**src/rtl/snn_inference_ctrl_if.sv**
```systemverilog
// Handshake and data bundle between the inference sequencer and its neighbours.
// Latency: none. The bundle is wiring only.
// Backpressure: carries frame_valid/frame_ready and result_valid/result_ready; the bundle adds no buffering.
interface snn_inference_ctrl_if #(
   parameter int N_OUT = 10,
   parameter int CNT_W = 8,
   parameter int IDX_W = 4
);
   logic               start;
   logic               busy;
   logic               frame_valid;
   logic [127:0]       frame_data;
   logic               frame_ready;
   logic [127:0]       fan_in;
   logic               neuron_reset;
   logic [N_OUT-1:0]   neuron_spike;
   logic               underrun;
   logic               result_valid;
   logic               result_ready;
   logic [IDX_W-1:0]   result_class;
   logic [CNT_W-1:0]   result_count;

   // The sequencer side.
   modport master (
      input  start, frame_valid, frame_data, neuron_spike, result_ready,
      output busy, frame_ready, fan_in, neuron_reset, underrun,
             result_valid, result_class, result_count
   );

   // The spike source, neuron bank and result consumer side.
   modport slave (
      output start, frame_valid, frame_data, neuron_spike, result_ready,
      input  busy, frame_ready, fan_in, neuron_reset, underrun,
             result_valid, result_class, result_count
   );
endinterface

```
**src/rtl/snn_inference_ctrl.sv**
```systemverilog
// Runs one SNN inference: clears the neuron bank, streams T_STEPS frames, counts spikes, then picks the winner by argmax.
// Latency: when start is sampled in cycle c, result_valid first rises in cycle c+4+T_STEPS+N_OUT.
// Backpressure: RUN never stalls, so a missing frame becomes a zero timestep and sets underrun; DONE holds until result_ready.
module snn_inference_ctrl #(
   parameter int N_OUT   = 10,
   parameter int T_STEPS = 25,
   parameter int CNT_W   = 8,
   parameter int IDX_W   = 4
) (
   input  logic                 i_clk,
   input  logic                 i_reset,
   snn_inference_ctrl_if.master io_ctrl
);

   localparam logic [7:0]       LP_LAST_STEP = 8'(T_STEPS - 1);
   localparam logic [IDX_W-1:0] LP_LAST_IDX  = IDX_W'(N_OUT - 1);
   localparam logic [CNT_W-1:0] LP_CNT_MAX   = '1;

   typedef enum logic [2:0] {
      S_IDLE,
      S_CLEAR,
      S_RUN,
      S_DRAIN,
      S_DECIDE,
      S_DONE
   } state_t;

   state_t             r_state;
   state_t             w_state_nxt;

   logic [7:0]         r_step;       // timestep index inside RUN
   logic               r_drain;      // second DRAIN cycle flag
   logic [IDX_W-1:0]   r_idx;        // argmax scan position
   logic [1:0]         r_vpipe;      // RUN flag delayed by 1 and 2 cycles
   logic [CNT_W-1:0]   r_cnt [N_OUT];
   logic               r_underrun;
   logic [IDX_W-1:0]   r_res_class;
   logic [CNT_W-1:0]   r_res_count;

   logic               w_busy;
   logic               w_frame_ready;
   logic               w_neuron_reset;
   logic               w_result_valid;
   logic [127:0]       w_fan_in;
   logic [CNT_W-1:0]   w_scan_cnt;

   // State register.
   always_ff @(posedge i_clk) begin
      if (i_reset) begin
         r_state <= S_IDLE;
      end else begin
         r_state <= w_state_nxt;
      end
   end

   // Next-state logic plus the outputs that decode directly from the state.
   always_comb begin
      w_state_nxt    = r_state;
      w_busy         = 1'b1;
      w_frame_ready  = 1'b0;
      w_neuron_reset = 1'b0;
      w_result_valid = 1'b0;
      w_fan_in       = '0;
      case (r_state)
         S_IDLE: begin
            w_busy = 1'b0;
            if (io_ctrl.start) begin
               w_state_nxt = S_CLEAR;
            end
         end
         S_CLEAR: begin
            w_neuron_reset = 1'b1;
            w_state_nxt    = S_RUN;
         end
         S_RUN: begin
            w_frame_ready = 1'b1;
            // A missing frame becomes a zero-input timestep, not a stall.
            if (io_ctrl.frame_valid) begin
               w_fan_in = io_ctrl.frame_data;
            end
            if (r_step == LP_LAST_STEP) begin
               w_state_nxt = S_DRAIN;
            end
         end
         S_DRAIN: begin
            if (r_drain) begin
               w_state_nxt = S_DECIDE;
            end
         end
         S_DECIDE: begin
            if (r_idx == LP_LAST_IDX) begin
               w_state_nxt = S_DONE;
            end
         end
         S_DONE: begin
            w_result_valid = 1'b1;
            if (io_ctrl.result_ready) begin
               w_state_nxt = S_IDLE;
            end
         end
         default: begin
            w_state_nxt = S_IDLE;
         end
      endcase
   end

   // Phase counters: timestep in RUN, the two DRAIN cycles, and the scan index in DECIDE.
   always_ff @(posedge i_clk) begin
      if (i_reset) begin
         r_step  <= '0;
         r_drain <= 1'b0;
         r_idx   <= '0;
      end else begin
         case (r_state)
            S_CLEAR: begin
               r_step  <= '0;
               r_drain <= 1'b0;
               r_idx   <= '0;
            end
            S_RUN:    r_step  <= r_step + 8'd1;
            S_DRAIN:  r_drain <= ~r_drain;
            S_DECIDE: r_idx   <= r_idx + IDX_W'(1);
            default: ;
         endcase
      end
   end

   // Delay the RUN flag by two cycles to match the neuron bank's spike latency.
   always_ff @(posedge i_clk) begin
      if (i_reset || (r_state == S_CLEAR)) begin
         r_vpipe <= '0;
      end else begin
         r_vpipe <= {r_vpipe[0], (r_state == S_RUN)};
      end
   end

   // Per-neuron spike counters. They count only inside the delayed RUN window and saturate.
   always_ff @(posedge i_clk) begin
      for (int i = 0; i < N_OUT; i++) begin
         if (i_reset || (r_state == S_CLEAR)) begin
            r_cnt[i] <= '0;
         end else if (r_vpipe[1] && io_ctrl.neuron_spike[i] && (r_cnt[i] != LP_CNT_MAX)) begin
            r_cnt[i] <= r_cnt[i] + CNT_W'(1);
         end
      end
   end

   // Sticky underrun flag. It is set by any RUN cycle without a frame and cleared by CLEAR.
   always_ff @(posedge i_clk) begin
      if (i_reset || (r_state == S_CLEAR)) begin
         r_underrun <= 1'b0;
      end else if ((r_state == S_RUN) && !io_ctrl.frame_valid) begin
         r_underrun <= 1'b1;
      end
   end

   // Select the counter under the scan index.
   always_comb begin
      w_scan_cnt = '0;
      for (int i = 0; i < N_OUT; i++) begin
         if (r_idx == IDX_W'(i)) begin
            w_scan_cnt = r_cnt[i];
         end
      end
   end

   // Sequential argmax. Index 0 seeds the best entry. Only a strictly greater count
   // replaces it afterwards, so ties go to the lowest index. The result holds outside DECIDE.
   always_ff @(posedge i_clk) begin
      if (i_reset) begin
         r_res_class <= '0;
         r_res_count <= '0;
      end else if (r_state == S_DECIDE) begin
         if ((r_idx == '0) || (w_scan_cnt > r_res_count)) begin
            r_res_class <= r_idx;
            r_res_count <= w_scan_cnt;
         end
      end
   end

   assign io_ctrl.busy         = w_busy;
   assign io_ctrl.frame_ready  = w_frame_ready;
   assign io_ctrl.fan_in       = w_fan_in;
   assign io_ctrl.neuron_reset = w_neuron_reset;
   assign io_ctrl.underrun     = r_underrun;
   assign io_ctrl.result_valid = w_result_valid;
   assign io_ctrl.result_class = r_res_class;
   assign io_ctrl.result_count = r_res_count;

endmodule

```
**src/flat_wrapper.sv**
```systemverilog
// flat-port wrapper written by rule: the top's interface ports become plain ports
module snn_inference_ctrl_flat 
#(
   parameter int N_OUT   = 10,
   parameter int T_STEPS = 25,
   parameter int CNT_W   = 8,
   parameter int IDX_W   = 4
)
  (i_clk, i_reset, io_ctrl_start, io_ctrl_frame_valid, io_ctrl_frame_data, io_ctrl_neuron_spike, io_ctrl_result_ready, io_ctrl_busy, io_ctrl_frame_ready, io_ctrl_fan_in, io_ctrl_neuron_reset, io_ctrl_underrun, io_ctrl_result_valid, io_ctrl_result_class, io_ctrl_result_count);
  snn_inference_ctrl_if #(.N_OUT(N_OUT), .CNT_W(CNT_W), .IDX_W(IDX_W)) io_ctrl_i ();
  input  logic i_clk;
  input  logic i_reset;
  input wire logic [$bits(io_ctrl_i.start)-1:0] io_ctrl_start;
  input wire logic [$bits(io_ctrl_i.frame_valid)-1:0] io_ctrl_frame_valid;
  input wire logic [$bits(io_ctrl_i.frame_data)-1:0] io_ctrl_frame_data;
  input wire logic [$bits(io_ctrl_i.neuron_spike)-1:0] io_ctrl_neuron_spike;
  input wire logic [$bits(io_ctrl_i.result_ready)-1:0] io_ctrl_result_ready;
  output wire logic [$bits(io_ctrl_i.busy)-1:0] io_ctrl_busy;
  output wire logic [$bits(io_ctrl_i.frame_ready)-1:0] io_ctrl_frame_ready;
  output wire logic [$bits(io_ctrl_i.fan_in)-1:0] io_ctrl_fan_in;
  output wire logic [$bits(io_ctrl_i.neuron_reset)-1:0] io_ctrl_neuron_reset;
  output wire logic [$bits(io_ctrl_i.underrun)-1:0] io_ctrl_underrun;
  output wire logic [$bits(io_ctrl_i.result_valid)-1:0] io_ctrl_result_valid;
  output wire logic [$bits(io_ctrl_i.result_class)-1:0] io_ctrl_result_class;
  output wire logic [$bits(io_ctrl_i.result_count)-1:0] io_ctrl_result_count;
  assign io_ctrl_i.start = io_ctrl_start;
  assign io_ctrl_i.frame_valid = io_ctrl_frame_valid;
  assign io_ctrl_i.frame_data = io_ctrl_frame_data;
  assign io_ctrl_i.neuron_spike = io_ctrl_neuron_spike;
  assign io_ctrl_i.result_ready = io_ctrl_result_ready;
  assign io_ctrl_busy = io_ctrl_i.busy;
  assign io_ctrl_frame_ready = io_ctrl_i.frame_ready;
  assign io_ctrl_fan_in = io_ctrl_i.fan_in;
  assign io_ctrl_neuron_reset = io_ctrl_i.neuron_reset;
  assign io_ctrl_underrun = io_ctrl_i.underrun;
  assign io_ctrl_result_valid = io_ctrl_i.result_valid;
  assign io_ctrl_result_class = io_ctrl_i.result_class;
  assign io_ctrl_result_count = io_ctrl_i.result_count;
  snn_inference_ctrl #(.N_OUT(N_OUT), .T_STEPS(T_STEPS), .CNT_W(CNT_W), .IDX_W(IDX_W)) u_core (.i_clk(i_clk), .i_reset(i_reset), .io_ctrl(io_ctrl_i));
endmodule
```
**config.mk**
```make
export PLATFORM = ihp-sg13g2
export DESIGN_NAME = snn_inference_ctrl_flat
export DESIGN_NICKNAME = d
export VERILOG_FILES = /design/src/rtl/snn_inference_ctrl_if.sv /design/src/rtl/snn_inference_ctrl.sv /design/src/flat_wrapper.sv
export SDC_FILE = /design/constraint.sdc
export NUM_CORES = 1
export LEC_CHECK = 0
export BUFFER_PORTS_ARGS = -buffer_cell sg13g2_buf_2
export CORE_UTILIZATION = 35
export CTS_CLUSTER_SIZE = 8
export DETAILED_ROUTE_END_ITERATION = 10
export GPL_TIMING_DRIVEN = 0
export PLACE_DENSITY = 0.56
export SKIP_LAST_GASP = 1
export SLEW_MARGIN = 15
export SYNTH_ARGS = -nofsm -noshare
export SYNTH_HDL_FRONTEND = slang
export SYNTH_SLANG_ARGS = --single-unit
export TNS_END_PERCENT = 20
```
**constraint.sdc**
```tcl
create_clock -name i_clk -period 2.58 [get_ports i_clk]
set_input_delay 0 -clock i_clk [delete_from_list [all_inputs] [get_ports i_clk]]
set_output_delay 0 -clock i_clk [all_outputs]
set_load 0.005 [all_outputs]
```
Word-level counts from Yosys, hierarchy flattened
Memories as Yosys holds them, arrays and structs flattened.
Cells that the tools add are included.
Widths: inputs -> output; s select.
{"block": "totals", "mem_bits_rw": 80, "mem_count": 1, "latch_bits": 0, "in_bits": 143, "wordCells": 161, "mem_bits_ro": 0, "ff_bits": 31, "output_inout_bits": 145}
{"name": "u_core.r_cnt", "words": 10, "word_bits": 8, "read_ports": 10, "rd_clocked_by_memory_dff": 0, "wr": 10, "line_no": "snn_inference_ctrl.sv:35", "source": "logic [CNT_W-1:0] r_cnt [N_OUT];"}
{"block": "classes", "n_addsub": 12, "muxes": 67, "n_eq_ne": 30, "bitwise": 11, "n_reduce_logical": 31, "n_shift": 0, "n_div": 0, "order_cmp": 1, "multipliers": 0}
{"cell": "$mux 128", "count": 2}
{"cell": "$mux 8", "count": 20}
{"cell": "$add 8x1->8 const B", "count": 11}
{"cell": "$ne 8x8->1 const B", "count": 10}
{"cell": "$mux 1", "count": 36}
{"cell": "$logic_and 1x1->1", "count": 21}
{"cell": "$pmux 3 s6", "count": 1}
{"cell": "$eq 4x3->1 const B", "count": 4}
{"cell": "$pmux 8 s2", "count": 1}
{"cell": "$mux 3", "count": 5}
{"cell": "$or 1x1->1", "count": 10}
{"cell": "$eq 4x2->1 const B", "count": 2}
{"cell": "$eq 4x4->1 const B", "count": 2}
{"cell": "$eq 8x5->1 const B", "count": 1}
{"cell": "$gt 8x8->1", "count": 1}
{"cell": "$pmux 4 s2", "count": 1}
{"cell": "$eq 3x2->1 const B", "count": 2}
{"cell": "$eq 3x3->1 const B", "count": 2}
{"cell": "$ne 2x1->1 const B", "count": 3}
{"cell": "$reduce_bool 2->1", "count": 3}
{"cell": "$reduce_and 5->1", "count": 1}
{"cell": "$add 4x1->4 const B", "count": 1}
{"cell": "$eq 4x1->1 const B", "count": 1}
{"cell": "$logic_not 4->1", "count": 1}
{"cell": "other kinds (8)", "count": 10}

Depth between registers and ports, before layout
Gate-level depths: netlist of the first run.
{"block": "logic_depth", "word_depth": 14, "depth_mapped": 13, "ltp_nobuf": 10}

Worst setup path after synthesis of the first run
No wires, ideal clock.
{"block": "synth_path", "path_kind": "register -> register", "start": "reg u_core.r_idx[2]", "end": "reg u_core.r_res_count[0], in the netlist u_core.io_ctrl.result_count[0]", "t_arrival_ns": 1.600, "period_less_slack_ns": 1.722, "t_required_ns": 2.458, "path_slack_ns": 0.858, "setup_time_ns": 0.122, "path_stages_with_launch": 13, "path_cell_list": "dfrbpq_1 > buf_16 > buf_16 > mux4_1 > a21oi_1 > a21o_1 > and2_1 > a221oi_1 > nand4_1 > nand4_1 > and3_2 > buf_8 > mux2_1"}
{"block": "synth_via", "elab_chain_len": 14, "word_cells_on_any_way": 23}
{"item": "start: declaration", "line_no": "snn_inference_ctrl.sv:33", "source": "logic [IDX_W-1:0] r_idx;"}
{"item": "start signal: assignment", "line_no": "snn_inference_ctrl.sv:122", "source": "S_DECIDE: r_idx <= r_idx + IDX_W'(1);"}
{"item": "$logic_not 4->1", "line_no": "snn_inference_ctrl.sv:161, snn_inference_ctrl.sv:174"}
{"item": "$mux 8 (10 in a row)", "line_no": "snn_inference_ctrl.sv:161", "source": "if (r_idx == IDX_W'(i)) begin"}
{"item": "$gt 8x8->1", "line_no": "snn_inference_ctrl.sv:174", "source": "if ((r_idx == '0) || (w_scan_cnt > r_res_count)) begin"}
{"item": "$logic_or 1x1->1", "line_no": "snn_inference_ctrl.sv:174"}
{"item": "$reduce_and 2->1 (no source line)"}
{"item": "end signal: assignment", "line_no": "snn_inference_ctrl.sv:176", "source": "r_res_count <= w_scan_cnt;"}
{"item": "end: declaration", "line_no": "snn_inference_ctrl.sv:38", "source": "logic [CNT_W-1:0] r_res_count;"}
Several ways; a longest one is shown, not always the timed one.
A chain may end at the register's enable or synchronous reset.

Worst setup path in the final report of the first run
{"block": "layout_path", "start": "reg u_core.r_idx[1]", "end": "reg u_core.r_res_class[0], in the netlist u_core.io_ctrl.result_class[0]"}
{"block": "layout_via", "elab_chain_len": 14, "word_cells_on_any_way": 23}
{"item": "$logic_not 4->1", "line_no": "snn_inference_ctrl.sv:161, snn_inference_ctrl.sv:174"}
{"item": "$mux 8 (10 in a row)", "line_no": "snn_inference_ctrl.sv:161"}
{"item": "$gt 8x8->1", "line_no": "snn_inference_ctrl.sv:174"}
{"item": "$logic_or 1x1->1 *", "line_no": "snn_inference_ctrl.sv:174"}
{"item": "$reduce_and 2->1 (no source line) *"}
{"item": "end signal: assignment", "line_no": "snn_inference_ctrl.sv:175", "source": "r_res_class <= r_idx;"}
{"item": "end: declaration", "line_no": "snn_inference_ctrl.sv:37", "source": "logic [IDX_W-1:0] r_res_class;"}
Mark *: on every way between the ends. The rest lies on a longest branch, timed or not.

==> results.md, run 1 <==
* Die footprint at 54040 um2
* Max_slew headroom at 89.34%
* Cells after Synth at 981
* DRT antenna net count at 0
* Worst hold margin at 65.03 ps
* Die span in y at 232.5 um
* Critical Path Start Type: flop
* RSZ-0062 raised after global routing: true
* Violated checks: max-fanout violations
* Fmax at 409.5 MHz
* CTS max path bufs at 2
* Pin count of the biggest net entering global routing at 17
* Final Max Tran Viols at 0
* Min Tclk post-route at 2442 ps
* GR Util All Layers at 10.58%
* Period utilisation layout at 94.65%
* Post-DP HPWL at 37260 um
* Initial antenna violation count at 0
* Drt first-iter violations at 646
* First-pass GRT wire length at 63090 um
* Tap Count at 0
* Power per cell area at 233.9 nW/um2
* Synth-to-Final Area Change at 35.99%
* Die Wd at 232.5 um
* Final net count at 1617
* 1st-pass router iterations at 5
* Fin. Hold Viols at 0
* Number of max-cap violations at 0
* Worst-margin pin slew at 267.4 ps
* GP Congestion at 0.7263
* Htree depth at 4
* Final number of setup-violating endpoints at 0
* TritonCTS Sinks at 111
* Crit Path Category: flop to flop
* Most frequent cells in the layout: 318 x buf_2, 169 x and2_1, 111 x tiehi, 109 x dfrbpq_1
* Antenna cell count at 0
* Mapped Area at 13650 um2
* Leakage at 1308 nW
* CORE AREA at 37940 um2
* Via count of the routed design at 8326
* Arrival time at the worst endpoint at 2620 ps
* Seq/Total Area, Yosys at 39.85%
* WL/cell at 29.80 um
* DR vias/cell at 5.652
* # DRC at 0
* Count of different cell masters after synthesis at 36
* Crit-path max FO at 8
* IO Count at 288
* Remaining global-route overflow at 0
* CTS tree: done
* Commonest non-fill, non-tap cell in the layout: buf_2
* Final Skew at 12.67 ps
* Pins over their fanout limit at 1
* Clock root cell: buf_8
* Fin Setup TNS at 0 ps
* Peak supply drop at 3.052 mV
* Fraction of layout cells with a size suffix above 1 at 24.92%
* # rows at 51
* Required time of the critical path at 2760 ps
* IO Port Bufs at 286
* Starting Density at 35.97%
* Reg clk slew, reported paths at 30 ps
* Fill cell count at 2330
* Total wire length at 43900 um
* Vias in the first global route at 7910
* Core Util, Final at 48.91%
* Syn avg cell area at 13.91 um2
* Worst Hold Class: primary input to flop
* Skew-Pair Late Insertion Delay at 310 ps
* Status: finished, violations left
* #FFs+latches synth at 111
* Critical Path End Type: flop
* Cts bufs inserted at 17
* Synth Warn # at 1
[timing repair]
action                     4_1_cts  5_1_grt
setup buffers                   10        3
pin swaps                        3        7
hold endpoints to repair        32        0
hold buffers                    12        0
setup endpoints to repair       26       40
resized for setup                6       22
[power by group]
part	internal, W	total, W	switching, W
sequential	0.00236	0.00236	0.00000453
clock	0.000931	0.00143	0.000501
combinational	0.000237	0.000547	0.000310
total	0.00352	0.00434	0.000815
[path summary, 6_finish.rpt]
kind | to | start | slack (ps) | cells after the start
worst min register to register | u_core.r_vpipe[1] | u_core.r_vpipe[0] | 250 | 1
worst min-delay path | u_core.r_state[0] | io_ctrl_result_ready | 70 | 6
worst max register to register | u_core.io_ctrl.result_class[0] | u_core.r_idx[1] | 140 | 22
worst max-delay path | u_core.io_ctrl.result_class[0] | u_core.r_idx[1] | 140 | 22
[cell type report]
class	count	area (um2)	area share, %
Multi-Input combinational cell	742	7100	38.26
Sequential cell	111	5441	29.32
Timing Repair Buffer	364	3339	17.99
Buffer	86	890.9	4.801
Tie cell	111	805.6	4.341
Clock buffer	17	749.3	4.038
Inverter	41	226.8	1.222
Clock inverter	1	5.443	0.02933
[logic make-up after synthesis]
| logic type | after synthesis | synth area share, % |
|---|---|---|
| and+or+nand+nor | 522 | 33.83 |
| AOI/OAI and AO/OA | 184 | 12.90 |
| buffers and inverters | 127 | 8.177 |
| DFF | 111 | 39.85 |
| muxes | 24 | 3.922 |
| xor gates and xnor gates | 12 | 1.276 |
| other | 1 | 0.05319 |
[routing by layer]
layer   GRT usage [%]  share of wire [%]  vias to the layer above  routed length, um
Metal1              -                  -                     4242                  -
Metal2          26.03                 50                     3784              21950
Metal3          16.93                 45                      292              19720
Metal4         0.2978                5.0                        8               2174
Metal5              0               0.12                        -                 51
[stage by stage]
stage / worst slack [ps] / instance area (um2) / total power (W) / std cells
2_1_floorplan: 857.9 / 14440 / 0.002617 / 1091
3_3_place_gp: 338.4 / 17040 / 0.002890 / 1377
3_5_place_dp: -285.3 / 17420 / 0.002912 / 1430
4_1_cts: -30.95 / 18470 / 0.004380 / 1470
5_1_grt: -48.63 / 18560 / 0.004500 / 1473
6_report: 137.9 / 18560 / 0.004341 / 1473
[registers in the layout, indices dropped and copies added, names as in the netlist]
register,flops
u_core.io_ctrl.underrun,1
u_core.io_ctrl.result_count,8
u_core.r_idx,4
u_core.io_ctrl.result_class,4
u_core.r_cnt,80
u_core.r_state,3
u_core.r_vpipe,2
u_core.r_drain,1
u_core.r_step,8
[worst max-delay path, stage by stage (launching register included)]
cell and delay (ps):
dfrbpq_2 220, buf_16 90, buf_4 130, buf_8 100, buf_4 110, buf_4 110
buf_4 120, nand3_1 80, a21o_1 130, and2_1 90, a221oi_1 180, nand4_1 120
buf_2 120, buf_1 70, buf_1 70, buf_1 70, buf_1 60, buf_1 60
buf_1 70, nand4_1 50, buf_2 110, nand4_1 130, o21ai_1 70
[Yosys cell counts]
| cell type | count | share of area (%) |
|---|---|---|
| mux2_1 | 19 | 2.5 |
| a21oi_1 | 55 | 3.7 |
| nor2_1 | 84 | 4.5 |
| tiehi | 1 | 0.053 |
| xor2_1 | 10 | 1.1 |
| nand2b_1 | 33 | 2.2 |
| a22oi_1 | 9 | 0.72 |
| and2_1 | 169 | 11 |
| inv_1 | 39 | 1.6 |
| nor4_2 | 1 | 0.16 |
| nor2b_2 | 3 | 0.28 |
| nand2_1 | 65 | 3.5 |
| nor3_1 | 20 | 1.3 |
| buf_2 | 17 | 1.1 |
| buf_4 | 3 | 0.32 |
| nand3b_1 | 9 | 0.84 |
| buf_1 | 57 | 3.0 |
| nor2b_1 | 14 | 0.93 |
| nor4_1 | 4 | 0.32 |
| and4_1 | 1 | 0.11 |
| nand3_1 | 69 | 4.6 |
| a21o_1 | 13 | 1.2 |
| nor2_2 | 3 | 0.24 |
| a221oi_1 | 5 | 0.53 |
| or2_1 | 13 | 0.86 |
| buf_16 | 3 | 1.0 |
| and3_2 | 1 | 0.093 |
| inv_2 | 2 | 0.11 |
| mux4_1 | 5 | 1.4 |
| xnor2_1 | 2 | 0.21 |
| buf_8 | 6 | 1.0 |
| dfrbpq_1 | 111 | 40 |
| o21ai_1 | 102 | 6.8 |
| or3_1 | 1 | 0.093 |
| and3_1 | 6 | 0.56 |
| nand4_1 | 26 | 2.1 |
Power figures use the tool's default switching activity.
==> run 2, diff against run 1 <==
--- a/config.mk
+++ b/config.mk
@@ -6,11 +6,14 @@
 export NUM_CORES = 1
 export LEC_CHECK = 0
 export BUFFER_PORTS_ARGS = -buffer_cell sg13g2_buf_2
+export CELL_PAD_IN_SITES_DETAIL_PLACEMENT = 1
+export CELL_PAD_IN_SITES_GLOBAL_PLACEMENT = 1
+export CORE_MARGIN = 24
 export CORE_UTILIZATION = 35
 export CTS_CLUSTER_SIZE = 8
 export DETAILED_ROUTE_END_ITERATION = 10
 export GPL_TIMING_DRIVEN = 0
-export PLACE_DENSITY = 0.56
+export PLACE_DENSITY = 0.73
 export SKIP_LAST_GASP = 1
 export SLEW_MARGIN = 15
 export SYNTH_ARGS = -nofsm -noshare
==> results.md, run 2 (synthesis gave the netlist of run 1 again) <==
* Status: finished, violations left
* Violated checks: max-fanout violations
* Final net count at 1616 (-0.062%)
* Die footprint at 60250 um2 (+11%)
* Power per cell area at 235.7 nW/um2 (+0.75%)
* Critical Path End Type: flop
* Fill cell count at 2818 (+21%)
* Cts bufs inserted at 17 (unchanged)
* Biggest register: u_core.r_cnt
* Post-DP HPWL at 43410 um (+16%)
* Skew-Pair Late Insertion Delay at 310 ps (about the same)
* GP Congestion at 0.8071 (+11%)
* Arrival time at the worst endpoint at 2650 ps (+30 ps)
* Fmax at 405.6 MHz (-0.95%)
* Fin. Hold Viols at 0 (unchanged)
* Initial antenna violation count at 0 (unchanged)
* Fraction of layout cells with a size suffix above 1 at 24.39% (-0.53 points)
* Final number of setup-violating endpoints at 0 (unchanged)
* Number of max-cap violations at 0 (unchanged)
* Clock root cell: buf_8
* Required time of the critical path at 2760 ps (about the same)
* Max FFs per register at 80 (unchanged)
* Post-DP Area at 17420 um2 (unchanged)
* Crit Path Category: flop to flop
* CTS tree: done
* Peak supply drop at 10.08 mV (+230%)
* GRT busiest layer: Metal2
* Crit-path max FO at 8 (unchanged)
* Commonest non-fill, non-tap cell in the layout: buf_2
* Starting Density at 35.88% (-0.088 points)
* Global-route Metal4 utilization at 0.7374% (+0.44 points)
* CTS max path bufs at 2 (unchanged)
* # rows at 51 (unchanged)
* Synth-to-Final Area Change at 35.82%
* Period utilisation layout at 95.56% (+0.91 points)
* WL/cell at 34.16 um (+15%)
* Htree depth at 4 (unchanged)
* # DRC at 0 (unchanged)
* Fin Setup TNS at 0 ps (unchanged)
* Crit-path max cell delay at 210 ps (about the same)
* Most frequent cells in the layout: 313 x buf_2, 169 x and2_1, 111 x tiehi, 110 x dfrbpq_1, 106 x buf_1
* Metal3 Use GR at 16.41% (-0.53 points)
* RSZ-0062 raised after global routing: true
* Pins over their fanout limit at 1 (unchanged)
* Metal3 wire len at 21070 um (+6.8%)
* Worst Hold Class: primary input to flop
* Tap Count at 0 (unchanged)
* GRT Metal2 Usage at 27.24% (+1.2 points)
* Worst setup path start: u_core.r_idx[0]
* Leakage at 1177 nW (-10%)
* GR Util All Layers at 10.79% (+0.22 points)
* Die Wd at 245.5 um (+5.6%)
* CP cell instances: buf_8 > buf_8 > buf_1 > buf_2 > buf_1 > a21oi_1 > a21o_1 > and2_1 > a221oi_1 > nand4_1 > buf_1 > nand4_1 > and3_2 > buf_8 > buf_2 > mux2_1
* Vias in the first global route at 8576 (+8.4%)
* Final Skew at 6.197 ps (-6.478 ps)
* Final Power at 0.004368 W (+0.62%)
* Worst-margin pin slew at 341.0 ps (+73.63 ps)
* Remaining global-route overflow at 0 (unchanged)
* Post-route design area at 18530 um2 (-0.13%)
* Core Util, Final at 48.73% (-0.18 points)
* Pin count of the biggest net entering global routing at 17 (unchanged)
* Min Tclk post-route at 2466 ps (+23.45 ps)
* CP max stage cell: buf_1
* Metal2 wire length at 27210 um (+24%)
* Drt first-iter violations at 463 (-28%)
* 1st-pass router iterations at 5 (unchanged)
* Via count of the routed design at 8441 (+1.4%)
* TritonCTS Sinks at 111 (unchanged)
* Max_slew headroom at 86.40% (-2.9 points)
* Reg clk slew, reported paths at 30 ps (about the same)
* Antenna cell count at 0 (unchanged)
* Final Max Tran Viols at 0 (unchanged)
* HP Start: io_ctrl_result_ready
* DRT antenna net count at 0 (unchanged)
* Die span in y at 245.5 um (+5.6%)
* First-pass GRT wire length at 71730 um (+14%)
* CORE AREA at 38030 um2 (+0.24%)
* Total wire length at 50280 um (+15%)
* Critical Path Start Type: flop
* IO Count at 288 (unchanged)
* DR vias/cell at 5.734 (+1.5%)
* IO Port Bufs at 286 (unchanged)
* DR WL Metal4 at 1970 um (-9.4%)
* R2r startpoint: u_core.r_idx[0]
==> run 2: worst max-delay path: cells and delay by family (launching register included) <==
family                 cells  cell delay (ps)
AO/OA/AOI/OAI              3              400
buffers and inverters      8             1050
flip-flops                 1              190
multiplexers               1              180
AND/OR/NAND/NOR            4              530
==> run 2: report_power, final <==
group | internal, W | switching [W]
Clock | 0.000931 | 0.000508
Sequential | 0.00236 | 0.00000442
Combinational | 0.000242 | 0.000325
Total | 0.00353 | 0.000838
==> run 2: area by class of cell <==
class | count | area (um2) | share of cell area (%)
inverter | 41 | 226.8 | 1.224
clock inverter | 1 | 5.443 | 0.02937
timing repair buffer | 363 | 3333 | 17.98
tie | 111 | 805.6 | 4.347
sequential | 111 | 5440 | 29.35
multi-input combinational | 742 | 7085 | 38.23
clock buffer | 17 | 749.3 | 4.043
buffer | 86 | 889.1 | 4.797
==> run 2: metrics by stage <==
stage | std cells | hold slack (ps) | worst slack [ps]
floorplan | 1091 | 58.30 | 857.9
global placement | 1377 | 191.4 | 351.6
detailed placement | 1430 | 191.0 | -326.2
CTS | 1469 | 44.24 | -36.20
global route | 1472 | 102.1 | -46.87
finish | 1472 | 81.69 | 114.5
==> run 2: repair_timing <==
action	4_1_cts	5_1_grt
pin swaps	3	3
setup endpoints to repair	35	60
gates resized for setup	7	14
setup buffers	9	3
hold endpoints to repair	27	0
hold buffers	12	0
==> run 2: path summary, 6_finish.rpt <==
| path | to | slack, ps | cells past startpoint |
|---|---|---|---|
| max | u_core.io_ctrl.result_count[1] | 110 | 16 |
| min | u_core.r_state[0] | 80 | 6 |
| max reg2reg | u_core.io_ctrl.result_count[1] | 110 | 16 |
| min reg2reg | u_core.r_vpipe[1] | 250 | 1 |
==> run 2: per-layer routing <==
layer,part of all wire (%),vias to the layer above
Metal4,3.9,2
Metal2,54,3975
Metal5,0.058,-
Metal3,42,226
Metal1,-,4238
